==> src/rtl/logic_ops_pkg.sv <==
// Shared definitions for the logic-op arbiter: op codes, default width and
// FSM state encodings.
package logic_ops_pkg;

  localparam int WIDTH_DEF = 16;

  typedef enum logic [2:0] {
    OP_AND  = 3'b000,
    OP_OR   = 3'b001,
    OP_XOR  = 3'b010,
    OP_NAND = 3'b011,
    OP_NOR  = 3'b100,
    OP_XNOR = 3'b101,
    OP_NOTA = 3'b110,
    OP_PASS = 3'b111
  } op_e;

  typedef enum logic {
    IDLE = 1'b0,
    BUSY = 1'b1
  } state_e;

endpackage

==> src/rtl/logic_unit.sv <==
// Purely combinational bitwise unit shared by both requesters.
module logic_unit
  import logic_ops_pkg::*;
#(
  parameter int WIDTH = WIDTH_DEF
) (
  input  op_e              op,
  input  logic [WIDTH-1:0] a,
  input  logic [WIDTH-1:0] b,
  output logic [WIDTH-1:0] res
);

  always_comb begin
    res = a;
    case (op)
      OP_AND:  res = a & b;
      OP_OR:   res = a | b;
      OP_XOR:  res = a ^ b;
      OP_NAND: res = ~(a & b);
      OP_NOR:  res = ~(a | b);
      OP_XNOR: res = ~(a ^ b);
      OP_NOTA: res = ~a;
      OP_PASS: res = a;
      default: res = a;
    endcase
  end

endmodule

==> src/rtl/logic_op_arbiter.sv <==
// Two-requester round-robin arbiter in front of one shared logic unit; the
// granted op's result is registered and held until the consumer takes it.
module logic_op_arbiter
  import logic_ops_pkg::*;
#(
  parameter int WIDTH = WIDTH_DEF
) (
  input  logic             clk,
  input  logic             rst,
  input  logic             req0,
  input  logic             req1,
  input  logic [2:0]       op0,
  input  logic [2:0]       op1,
  input  logic [WIDTH-1:0] A0,
  input  logic [WIDTH-1:0] B0,
  input  logic [WIDTH-1:0] A1,
  input  logic [WIDTH-1:0] B1,
  output logic             ack0,
  output logic             ack1,
  output logic [WIDTH-1:0] out,
  output logic             out_valid,
  input  logic             out_ready,
  output logic             out_tag,
  output logic             out_zero
);

  state_e           state, state_nxt;
  logic             last_gnt;
  logic             gnt_vld, gnt_sel;
  op_e              sel_op;
  logic [WIDTH-1:0] sel_a, sel_b, res;

  always_comb begin
    state_nxt = state;
    gnt_vld   = 1'b0;
    gnt_sel   = 1'b0;
    case (state)
      IDLE: begin
        if (req0 || req1) begin
          gnt_vld   = 1'b1;
          // On contention the requester that lost last time wins.
          gnt_sel   = (req0 && req1) ? ~last_gnt : req1;
          state_nxt = BUSY;
        end
      end
      BUSY: if (out_ready) state_nxt = IDLE;
      default: state_nxt = IDLE;
    endcase
  end

  assign ack0   = gnt_vld & ~gnt_sel;
  assign ack1   = gnt_vld &  gnt_sel;
  assign sel_op = op_e'(gnt_sel ? op1 : op0);
  assign sel_a  = gnt_sel ? A1 : A0;
  assign sel_b  = gnt_sel ? B1 : B0;

  logic_unit #(.WIDTH(WIDTH)) u_lu (
    .op (sel_op),
    .a  (sel_a),
    .b  (sel_b),
    .res(res)
  );

  always_ff @(posedge clk or posedge rst) begin
    if (rst) begin
      state    <= IDLE;
      last_gnt <= 1'b1;
      out      <= '0;
      out_tag  <= 1'b0;
    end else begin
      state <= state_nxt;
      if (gnt_vld) begin
        out      <= res;
        out_tag  <= gnt_sel;
        last_gnt <= gnt_sel;
      end
    end
  end

  assign out_valid = (state == BUSY);
  assign out_zero  = ~|out;

endmodule

==> config.mk <==
export PLATFORM = asap7
export DESIGN_NAME = logic_op_arbiter
export DESIGN_NICKNAME = d
export VERILOG_FILES = /design/src/rtl/logic_ops_pkg.sv /design/src/rtl/logic_unit.sv /design/src/rtl/logic_op_arbiter.sv
export SDC_FILE = /design/constraint.sdc
export NUM_CORES = 1
export LEC_CHECK = 0
export BUFFER_PORTS_ARGS = -buffer_cell BUFx3_ASAP7_75t_R
export CAP_MARGIN = 5
export CORE_MARGIN = 2.5
export CORE_UTILIZATION = 30
export CORNER = TC
export DETAILED_ROUTE_END_ITERATION = 10
export SETUP_SLACK_MARGIN = 5.0
export SYNTH_ARGS = -nofsm -noshare
export SYNTH_HDL_FRONTEND = slang
export SYNTH_SLANG_ARGS = --single-unit
==> constraint.sdc <==
# times in ps, capacitances in fF
create_clock -name clk -period 700 [get_ports clk]
set_input_delay 70 -clock clk [delete_from_list [all_inputs] [get_ports clk]]
set_output_delay 70 -clock clk [all_outputs]
set_load 2 [all_outputs]
==> results.md, run 1 <==
- The run finished with clean final reports.
- The flop and latch count out of synthesis is 19.
- The fraction of the yosys area taken by sequential cells is 13.9%.
- The arithmetic-cell share of the synthesized area counting full adders, half adders and majority gates is 0%.
- The transition time at the pin with the least slew margin is about 240 ps.
- The initialized floorplan defines 47 standard-cell rows.
- For this design, the slowest cell found on the critical path is DFFASRHQNx1.
- The peak fanout along the critical path is 102.
- The clock-pin slew on the worst setup and hold paths is roughly 23 ps.
- The number of cells in the design after placement is 635.
- The cell count after synthesis is around 470.
- The CTS tree is built.
- After filler insertion, the fill cell instance count of the layout stands at about 860.
- After detailed routing, the M4 layer carries 216 um of wire.
- The total negative slack is 0 ps.
- The routed wirelength normalized by instance count is roughly 2.6 um.
- Setup violations remaining at the end of the flow were counted as 0.
- The clock tree root buffer cell is BUFx4.
- The final number of hold-violating endpoints came to 0.
- Setup repair after global routing left no endpoint under its margin.
- The top cell family by delay on the critical path is compound AO/OA/AOI/OAI gates.
- The largest single stage delay on the critical path is approximately 83 ps.
- In this run the power density over the cells is about 4800 nW/um^2.
- The simple-gate share of the synthesized area is 35.0%.
- The number of buffers and inverters on the critical path is 2.
- The starting utilization of the core area is 31.3%.
- The buffer depth of the longest clock path is 2.
- The clock period could shrink to approximately 520 ps.
- The sort of element at the start of the critical path is a flip-flop.
- Relative to the synthesized area, the layout overhead comes to 17.3%.
- The main combinational cell family by area after synthesis is compound AO/OA/AOI/OAI gates.
- Across every metal layer, demand over resource in global routing totals about 5.9%.
- The worst slew slack as a fraction of its limit is between 20 and 25%.
- At the end of routability-driven placement, the weighted congestion stood at around 0.53.
- The total clock sinks is 19.
- Each instance of the synthesized netlist takes up on average 0.110 um^2.
- The critical path capture point type is a flip-flop.
- The largest clock skew in the final design is ~2.0 ps.
- The placed wire-length estimate after detailed placement is around 1.2 mm.
- The clock latency at the later pin of the worst-skew pair is around 52 ps.
- 96 I/O pins were placed.
- After synthesis, the share of flip-flops with an asynchronous set or reset is 100%.
- Max-cap violations in this run came to 0.
- The overflow left after global routing is 0.
- The die is 18.1 um tall.
- The post-CTS setup repair buffer count is 0.
- The number of diodes is 0.
- Entering global routing, the biggest net connects just over 100 pins.
- The starting DRC count in detailed routing is roughly 190.
- The post-cts resize count is 0.
- In the detailed route, the total length drawn on M3 is around 740 um.
- Walking the worst path, the cells encountered are AND2x4 > OAI21x1 > BUFx6f > AND2x2 > AO21x1 > BUFx3 > AO221x1 > AND5x1 > AO21x2.
- The synthesized-area fraction occupied by ao, oa, aoi and oai cells is between 40% and 50%.
- By startpoint and endpoint, the worst setup path is classified as reg2reg.
- The achievable clock frequency is 1920 MHz.
- Cells with a size suffix above 1 make up 42.0% of the layout.
- The prevailing post-synth register cell is DFFASRHQNx1.
- The path class of the tightest hold or removal check is in2reg.
- For this run, the detailed router's first-pass iteration total came to 3.
- The via count of the first global-routing pass was 4569.
- After the last flow step, the layout net total stands at about 620.
- The number of pins with negative max-slew slack in the final report was 0.
- The CTS H-tree depth is 1.
- The routed layout has 5116 vias.
- Buffers inserted to repair hold after CTS numbered 0.
- Summed over all cells, the static leakage comes to approximately 48 nW.
- The floorplan step defined a die boundary enclosing 329 um^2.
- The region available for standard cell placement spans roughly 170 um^2.
- Dividing the detail-routed via count by the number of cells gives between 8 and 9.
- The number of unique standard cell types used by synthesis is 26.
- The horizontal die dimension is 18.1 um.
- Port buffering added 95 buffers.
- The post-layout instance count excluding filler cells is ~640.
- Summing the areas of all xor and xnor instances in the mapped netlist gives less than 1% of the synthesized area.
- The most common library cell in the layout ignoring fill and taps is BUFx3.
- The residual DRC count is 0.
- The share of the clock period used by the worst path after layout is roughly 74%.
- The maximum resistive drop on vdd is approximately 1.3 mV.
- Data arrives at the worst endpoint at between 500 and 600 ps.
- In this run the remaining antenna-violating nets after routing total 0.
- In the layout the commonest cells are BUFx3 (98), AO21x1 (55), OA211x2 (50).
- Summing every instance area after synthesis gives 51.8 um^2.
- The number of buffers added by the clock tree synthesis step is 3.
- The data required time of the critical path is roughly 740 ps.
- In the final routing, the length of wire on M2 measures 626 um.
- The first global-routing pass estimated ~2.5 mm of wire.
- Summed over all layers, the routed wires come to roughly 1.7 mm.
- For this run, the number of Yosys warnings is 1.
-- sequential cells by signal, summed over array words and instances (netlist names) --
name       flops
last_gnt       1
out           16
out_tag        1
out_valid      1
-- per-stage QoR --
step	utilization, %	hold slack, ps	worst slack (ps)	instance area (um^2)	power, mW
floorplan	-	66.8	369	52.6	0.223
global placement	36.3	70.3	191	60.3	0.271
detailed placement	36.4	71.3	180	60.4	0.275
CTS	36.7	21.7	177	60.8	0.294
global route	36.7	21.0	158	60.8	0.306
finish	36.7	22.3	179	60.8	0.292
-- Yosys cell counts (2+ instances only) --
library cell  number  area, um^2
NAND3x1           15        2.41
BUFx3              7       0.612
DFFASRHQNx1       19        7.20
AND5x1            16        1.87
OAI21x1            4       0.467
AO21x2            15        1.53
OR3x1             46        4.02
AO221x1           30        4.37
AOI21x1           32        3.73
AO21x1            55        4.81
AND4x1            19        1.94
INVx1             23        1.01
XNOR2x2            2       0.321
BUFx2             42        3.06
OA21x2             3       0.306
INVx2              2       0.117
OA211x2           50        5.83
NAND2x1           16        1.40
AND2x2            36        3.15
NOR2x1             3       0.262
OR2x2             16        1.40
AND3x1            18        1.57
-- routing by layer --
| metal | part of all wire, % | vias to the layer above | track usage (%) |
|---|---|---|---|
| M7 | 0 | - | 0 |
| M6 | 0 | 0 | 0 |
| M5 | 6.3 | 0 | 2.23 |
| M4 | 13 | 58 | 2.57 |
| M3 | 44 | 349 | 10.9 |
| M2 | 37 | 2775 | 13.2 |
| M1 | - | 1934 | - |
-- kinds of logic after synthesis --
kind of cell / Yosys count
other: 1
buffers and inverters: 75
AND/OR/NAND/NOR: 186
XOR/XNOR: 2
AO/OA/AOI/OAI: 190
flip-flops: 19
-- where the power goes --
part | leakage (nW) | internal, mW | total, mW | switching [mW]
Clock | 0.460 | 0.00848 | 0.0197 | 0.0112
Combinational | 44.4 | 0.0968 | 0.208 | 0.111
Sequential | 3.29 | 0.0545 | 0.0645 | 0.0100
-- final timing paths --
path	endpoint	depth (start not counted)	slack [ps]	startpoint
max	out[0]$_DFFE_PP0P_	9	179	out_valid$_DFF_PP0_
min	out_valid$_DFF_PP0_	2	22	out_ready
max reg2reg	out[0]$_DFFE_PP0P_	9	179	out_valid$_DFF_PP0_
min reg2reg	out_tag$_DFFE_PP0P_	2	70	out_tag$_DFFE_PP0P_
max in group asynchronous	last_gnt$_DFFE_PP1P_	2	578	rst
min in group asynchronous	out_valid$_DFF_PP0_	2	52	rst
-- area by class of cell --
type / instances / area (um^2) / share of cell area, %
Tie cell: 19 / 0.831 / 1.37
Clock buffer: 3 / 0.306 / 0.503
Inverter: 25 / 1.12 / 1.85
Tap cell: 94 / 2.74 / 4.51
Clock inverter: 1 / 0.0875 / 0.144
Timing Repair Buffer: 100 / 8.86 / 14.6
Multi-Input combinational cell: 378 / 39.7 / 65.2
Sequential cell: 19 / 7.20 / 11.8
(Power assumes the default switching activity.)
==> run 2, diff against run 1 <==
- clock period: 700 -> 470 ps (I/O delays scaled with it)
==> run 2 against run 1 <==
Effect of this change:
- cell count is 0.94% higher
- first-iteration DRC count is 10% higher
- sequential share of layout area is 0.076 points lower
- largest cell class unchanged
- critical path depth stayed put
- highest routed layer unchanged
==> results.md, run 2 (same netlist as run 1, synthesis figures left out) <==
- The achievable clock frequency is 2340 MHz (was 1920 MHz).
- The overflow left after global routing is 0 (unchanged).
- The M3 layer usage reported by global route is 11.0% (was 10.9%).
- The routed wirelength normalized by instance count is 2.65 um (was 2.64 um).
- The register name with the most flops is out (unchanged).
- The clock latency at the later pin of the worst-skew pair is 53 ps (was 52 ps).
- The clock tree root buffer cell was BUFx4 (unchanged).
- The minimum setup slack in the final design was 42.7 ps (was 179 ps).
- The transition time at the pin with the least slew margin is 186 ps (was 242 ps).
- The die boundary height is 18.1 um (unchanged).
- The worst slew slack as a fraction of its limit is 41.8% (was 24.5%).
- The number of nets in the layout is 627 (was 621).
- The number of maximum-capacitance constraint violations was 0 (unchanged).
- The final number of hold-violating endpoints came to 0 (unchanged).
- The final non-filler cell area is 61.2 um^2 (was 60.8 um^2).
- The total clock sinks is 19 (unchanged).
- The M4 routing resource usage after global routing came to 2.41% (was 2.57%).
- The M2 demand-to-capacity share in global routing was 13.4% (was 13.2%).
- The setup slack at placement is 52.7 ps (was 180 ps).
- The flip-flop count of the largest register, all copies and words added is 16 (unchanged).
- The standard-cell row count is 47 (unchanged).
- The data required time of the critical path is 509 ps (was 738 ps).
- The final setup violation count is 0 (unchanged).
- The post-layout total power is 0.440 mW (was 0.292 mW).
- The layout cell share with drive strength beyond 1 was 42.6% (was 42.0%).
- The starting utilization of the core area came to 31.3% (unchanged).
- Outcome: completed (unchanged).
- The largest stage delay on the critical path was 82 ps (was 83 ps).
- The area of the die came to 329 um^2 (unchanged).
- The placeable core area came to 166 um^2 (unchanged).
- The sort of element at the start of the critical path is a flip-flop (unchanged).
- The share of total power in sequential cells is 22.1% (about the same).
- The number of pins with negative max-slew slack in the final report came to 0 (unchanged).
- The starting DRC count in detailed routing is 212 (was 192).
- The worst hold-check path type is in2reg (unchanged).
- The maximum resistive drop on vdd came to 1.60 mV (was 1.29 mV).
- The cell with the biggest individual delay on the critical path is DFFASRHQNx1 (unchanged).
- The buffer depth of the longest clock path is 2 (unchanged).
- The area growth from synthesis to layout is 18.1% (was 17.3%).
- The number of diodes is 0 (unchanged).
- The first-pass GRT wire length is 2.48 mm (was 2.50 mm).
- The wire length after detailed routing is 1.71 mm (was 1.69 mm).
- The cell that appears most often on the critical path is BUFx3.
- The fill cell instance count of the final layout came to 876 (was 856).
- The horizontal die dimension came to 18.1 um (unchanged).
- The antenna violation net count after detailed routing is 0 (unchanged).
- The total routing resource utilization after global routing was 5.93% (was 5.90%).
- The data arrival time of the worst path is 466 ps (was 559 ps).
- The utilization of the core after routing is 36.9% (was 36.7%).
- The cell area after placement is 60.7 um^2 (was 60.4 um^2).
- The post-layout instance count excluding filler cells is 645 (was 639).
- The combinational cell fraction of total power is 70.9% (was 71.2%).
- Commonest cells after routing, fill and taps aside: BUFx3 (105), AO21x1 (55), OA211x2 (50) (was BUFx3 (98), AO21x1 (55), OA211x2 (50)).
- The total negative slack is 0 ps (unchanged).
- The final period demand of the worst path is 427 ps (was 521 ps).
- The via count of the routed design is 5263 (was 5116).
- The first-pass iteration count of the detailed router is 4 (was 3).
- The placed wire-length estimate after detailed placement is 1.26 mm (was 1.24 mm).
- The number of buffers added by the clock tree synthesis step is 3 (unchanged).
- The average via count per standard cell was 8.16 (was 8.01).
- The CTS tree is built (unchanged).
- The global-route layer with the greatest usage is M2 (unchanged).
- The worst hold slack is 14.9 ps (was 22.3 ps).
- The power per unit of standard cell area is 7190 nW/um^2 (was 4810 nW/um^2).
- The CTS H-tree depth is 1 (unchanged).
- The peak fanout along the critical path is 50 (was 102).
- The reported net switching power is 0.202 mW (was 0.132 mW).
- The critical path capture point type is a flip-flop (unchanged).
- Crit-path cells: AND2x4 > BUFx3 > OA211x2 > AOI21x1 > BUFx3 > AO21x1 > AO221x1 > AND5x1 > AO21x2 (was AND2x4 > OAI21x1 > BUFx6f > AND2x2 > AO21x1 > BUFx3 > AO221x1 > AND5x1 > AO21x2).
- The share of the clock period used by the worst path after layout is 90.9% (was 74.5%).
- The classification of the worst setup path was reg2reg (unchanged).
- The largest clock skew in the final design is 1.12 ps (was 1.98 ps).
- The leakage dissipation is 48.6 nW (was 48.2 nW).
- The total internal power came to 0.239 mW (was 0.160 mW).
- The via count of the first global-routing pass is 4488 (was 4569).
- The residual DRC count is 0 (unchanged).
- The I/O pin count was 96 (unchanged).
- The clock-pin slew on the worst setup and hold paths is 24 ps (was 23 ps).
- The clock network power share is 7.0% (was 6.7%).
- The number of I/O port buffers is 95 (unchanged).
- The most common library cell in the layout ignoring fill and taps was BUFx3 (unchanged).
- The maximum number of pins on one net before global-route repair is 63 (was 103).
- The number of cells in the design after placement is 640 (was 635).
- The switching share of power is 45.8% (was 45.3%).
- The post-cts resize count came to 0 (unchanged).
- The weighted congestion reported at the end of routability-driven placement is 0.539 (was 0.531).
- Setup repair after global routing missed its margin: false (unchanged).
[run 2: cell count changes in the layout (fill, tap and decap cells not counted)]
cell,previous run,this run
BUFx2,0,1
BUFx3,98,105
BUFx6f,2,0
[run 2: critical path, delay by kind of cell, from the launching register on]
kind	cells	cell delay, ps
simple gates	2	75
compound gates	5	145
buf+inv	2	92
flops	1	82
[run 2: final cells by class]
class / instances / area (um^2) / area share (%)
clock buffers: 3 / 0.306 / 0.500
clock inverters: 1 / 0.0875 / 0.143
tie cells: 19 / 0.831 / 1.36
multi-input cells: 378 / 39.7 / 64.8
repair buffers: 106 / 9.26 / 15.1
well taps: 94 / 2.74 / 4.48
flip-flops and latches: 19 / 7.20 / 11.8
inverters: 25 / 1.12 / 1.83
[run 2: power by group through the flow]
stage	clock network (mW)	logic [mW]	registers, mW
after floorplan	0	0.237	0.0957
after global placement	0	0.311	0.0984
after detailed placement	0	0.314	0.0986
after CTS	0.0309	0.314	0.0971
after global routing	0.0323	0.328	0.0984
final	0.0309	0.312	0.0974
[run 2: final timing paths]
path	from	slack [ps]	to	cells past startpoint
worst max-delay path	out_valid$_DFF_PP0_	43	out[8]$_DFFE_PP0P_	9
worst min-delay path	out_ready	15	out_valid$_DFF_PP0_	3
worst max register to register	out_valid$_DFF_PP0_	43	out[8]$_DFFE_PP0P_	9
worst min register to register	out_tag$_DFFE_PP0P_	69	out_tag$_DFFE_PP0P_	2
max in group asynchronous	rst	363	last_gnt$_DFFE_PP1P_	2
min in group asynchronous	rst	29	out[1]$_DFFE_PP0P_	2
[run 2: timing repair]
| action | 4_1_cts | 5_1_grt |
|---|---|---|
| hold endpoints to repair | 1 | 0 |
| setup buffers | 0 | 0 |
| hold buffers | 1 | 0 |
[run 2: routing by layer]
layer,up-vias,routed length (um)
M1,1946,-
M5,0,97
M3,375,749
M7,-,0
M6,0,0
M4,67,222
M2,2875,643
==> run 3, diff against run 2 <==
- PLACE_DENSITY_LB_ADDON: unset -> 0.2
==> run 3 against run 2 <==
Effect of this change:
- first-iteration DRC count is 15% lower
- largest cell class unchanged
- cell count increased by 0.16%
- power is 0.23% lower
- clock skew is 1.5 ps higher
- wire length grew 1.7%
==> results.md, run 3 (same netlist as run 1, synthesis figures left out) <==
- Outcome: completed (unchanged).
- The final number of hold-violating endpoints was 0 (unchanged).
- The layout cell share with drive strength beyond 1 is 42.8% (was 42.6%).
- The starting DRC count in detailed routing is 181 (was 212).
- The area taken by multi-input logic gates was 39.7 um^2 (unchanged).
- The peak fanout along the critical path is 33 (was 50).
- The transition time at the pin with the least slew margin is 175 ps (was 186 ps).
- The via count of the routed design is 5318 (was 5263).
- The number of I/O port buffers came to 95 (unchanged).
- The routed wirelength normalized by instance count is 2.70 um (was 2.65 um).
- The overflow left after global routing is 0 (unchanged).
- The wire length after detailed routing is 1.74 mm (was 1.71 mm).
- The total routed wire length on the M2 layer is 639 um (was 643 um).
- The largest clock skew in the final design is 2.60 ps (was 1.12 ps).
- The antenna violation net count after detailed routing is 0 (unchanged).
- The total routing resource utilization after global routing is 6.04% (was 5.93%).
- The count of hold-fix buffers inserted at cts was 0 (was 1).
- The placeable core area was 166 um^2 (unchanged).
- The setup slack on the worst flop-to-flop path came to 40 ps (was 43 ps).
- The achievable clock frequency came to 2320 MHz (was 2340 MHz).
- The maximum resistive drop on vdd was 1.42 mV (was 1.60 mV).
- The buffer depth of the longest clock path is 2 (unchanged).
- The total negative slack is 0 ps (unchanged).
- The number of nets in the layout came to 628 (was 627).
- The die boundary height came to 18.1 um (unchanged).
- The minimum setup slack in the final design was 39.7 ps (was 42.7 ps).
- The worst slew slack as a fraction of its limit is 45.4% (was 41.8%).
- The horizontal die dimension came to 18.1 um (unchanged).
- The maximum number of pins on one net before global-route repair is 52 (was 63).
- The sort of element at the start of the critical path is a flip-flop (unchanged).
- The largest stage delay on the critical path is 83 ps (was 82 ps).
- The fill cell instance count of the final layout was 881 (was 876).
- The depth of the worst register-to-register path is 9 (unchanged).
- The standard-cell row count is 47 (unchanged).
- The flip-flop count of the largest register, all copies and words added is 16 (unchanged).
- The number of maximum-capacitance constraint violations was 0 (unchanged).
- The post-cts resize count is 0 (unchanged).
- The area growth from synthesis to layout is 18.3% (was 18.1%).
- The register name with the most flops is out (unchanged).
- The CTS tree was built (unchanged).
- The clock latency at the later pin of the worst-skew pair is 52 ps (was 53 ps).
- The clock-pin slew on the worst setup and hold paths is 22 ps (was 24 ps).
- The register area was 7.20 um^2 (unchanged).
- The post-CTS setup repair buffer count is 0 (unchanged).
- The library cell appearing most often on the critical path was BUFx3 (unchanged).
- The instance count along the most critical hold path came to 2 (was 3).
- The area of the die is 329 um^2 (unchanged).
- The via count of the first global-routing pass came to 4560 (was 4488).
- The most common library cell in the layout ignoring fill and taps is BUFx3 (unchanged).
- The average via count per standard cell was 8.23 (was 8.16).
- The setup slack at placement is 47.8 ps (was 52.7 ps).
- The data arrival time of the worst path is 467 ps (was 466 ps).
- The power per unit of standard cell area is 7160 nW/um^2 (was 7190 nW/um^2).
- The data required time of the critical path was 507 ps (was 509 ps).
- The residual DRC count came to 0 (unchanged).
- The total clock sinks is 19 (unchanged).
- The classification of the worst setup path is reg2reg (unchanged).
- The CTS H-tree depth is 1 (unchanged).
- The first-pass iteration count of the detailed router is 4 (unchanged).
- The worst hold-check path type is in2reg (unchanged).
- The leakage dissipation is 48.9 nW (was 48.6 nW).
- The M3 wirelength from detailed routing is 753 um (was 749 um).
- The starting utilization of the core area was 31.3% (unchanged).
- The top routing layer in use is M5 (unchanged).
- The number of diodes is 0 (unchanged).
- The placed wire-length estimate after detailed placement is 1.31 mm (was 1.26 mm).
- Commonest cells after routing, fill and taps aside: BUFx3 (106), AO21x1 (55), OA211x2 (50) (was BUFx3 (105), AO21x1 (55), OA211x2 (50)).
- The clock tree root buffer cell is BUFx4 (unchanged).
- The critical path capture point type is a flip-flop (unchanged).
- The share of the clock period used by the worst path after layout is 91.5% (was 90.9%).
- The cell with the biggest individual delay on the critical path is DFFASRHQNx1 (unchanged).
- The number of pins with negative max-slew slack in the final report is 0 (unchanged).
- Crit-path cells: AND2x4 > OAI21x1 > BUFx3 > AND2x2 > AO21x1 > BUFx3 > AO221x1 > AND5x1 > AO21x2 (was AND2x4 > BUFx3 > OA211x2 > AOI21x1 > BUFx3 > AO21x1 > AO221x1 > AND5x1 > AO21x2).
- The post-layout total power is 0.439 mW (was 0.440 mW).
- The first-pass GRT wire length was 2.54 mm (was 2.48 mm).
- The weighted congestion reported at the end of routability-driven placement is 0.542 (was 0.539).
- The final setup violation count is 0 (unchanged).
- The final period demand of the worst path is 430 ps (was 427 ps).
- The sum of M4 wire segment lengths after detailed routing is 246 um (was 222 um).
- The number of buffers added by the clock tree synthesis step is 3 (unchanged).
- Setup repair after global routing missed its margin: false (unchanged).
- The I/O pin count came to 96 (unchanged).
==> run 3: final cells by class <==
class | instances | area share (%)
clock buffer | 4 | 0.618
inverter | 25 | 1.83
multi-input combinational | 378 | 64.6
sequential | 19 | 11.7
tap | 94 | 4.47
tie | 19 | 1.35
timing repair buffer | 107 | 15.4
==> run 3: per-layer routing <==
layer / vias to the layer above / global-route usage [%]
M2: 2890 / 13.9
M7: - / 0
M3: 412 / 10.9
M4: 68 / 2.57
M1: 1948 / -
M5: 0 / 2.16
M6: 0 / 0
==> run 3: per-stage QoR <==
stage | instance area [um^2] | cells | util, % | hold WS [ps]
2_1_floorplan | 52.6 | 491 | - | 43.8
3_3_place_gp | 61.0 | 642 | 36.8 | 62.0
3_5_place_dp | 61.0 | 642 | 36.8 | 62.4
4_1_cts | 61.4 | 646 | 37.0 | 2.17
5_1_grt | 61.4 | 646 | 37.0 | 1.72
6_report | 61.4 | 646 | 37.0 | 2.62
==> run 3: worst max-delay path, delay by kind of cell, from the launching register on <==
family / cells / cell delay [ps]
AOI/OAI and AO/OA: 4 / 93
and+or+nand+nor: 3 / 117
DFF: 1 / 83
buffers and inverters: 2 / 106
==> run 3: final timing paths <==
check,startpoint,end
worst min register to register,out_tag$_DFFE_PP0P_,out_tag$_DFFE_PP0P_
min in group asynchronous,rst,out_tag$_DFFE_PP0P_
worst max-delay path,out_valid$_DFF_PP0_,out[5]$_DFFE_PP0P_
worst min-delay path,out_ready,out_valid$_DFF_PP0_
max in group asynchronous,rst,last_gnt$_DFFE_PP1P_
worst max register to register,out_valid$_DFF_PP0_,out[5]$_DFFE_PP0P_
==> run 3: where the power goes <==
part | total [mW] | switching (mW) | internal (mW) | leakage (nW)
registers | 0.0970 | 0.0158 | 0.0812 | 3.29
logic | 0.313 | 0.167 | 0.145 | 45.1
clock network | 0.0296 | 0.0159 | 0.0137 | 0.426
total | 0.439 | 0.199 | 0.240 | 48.9
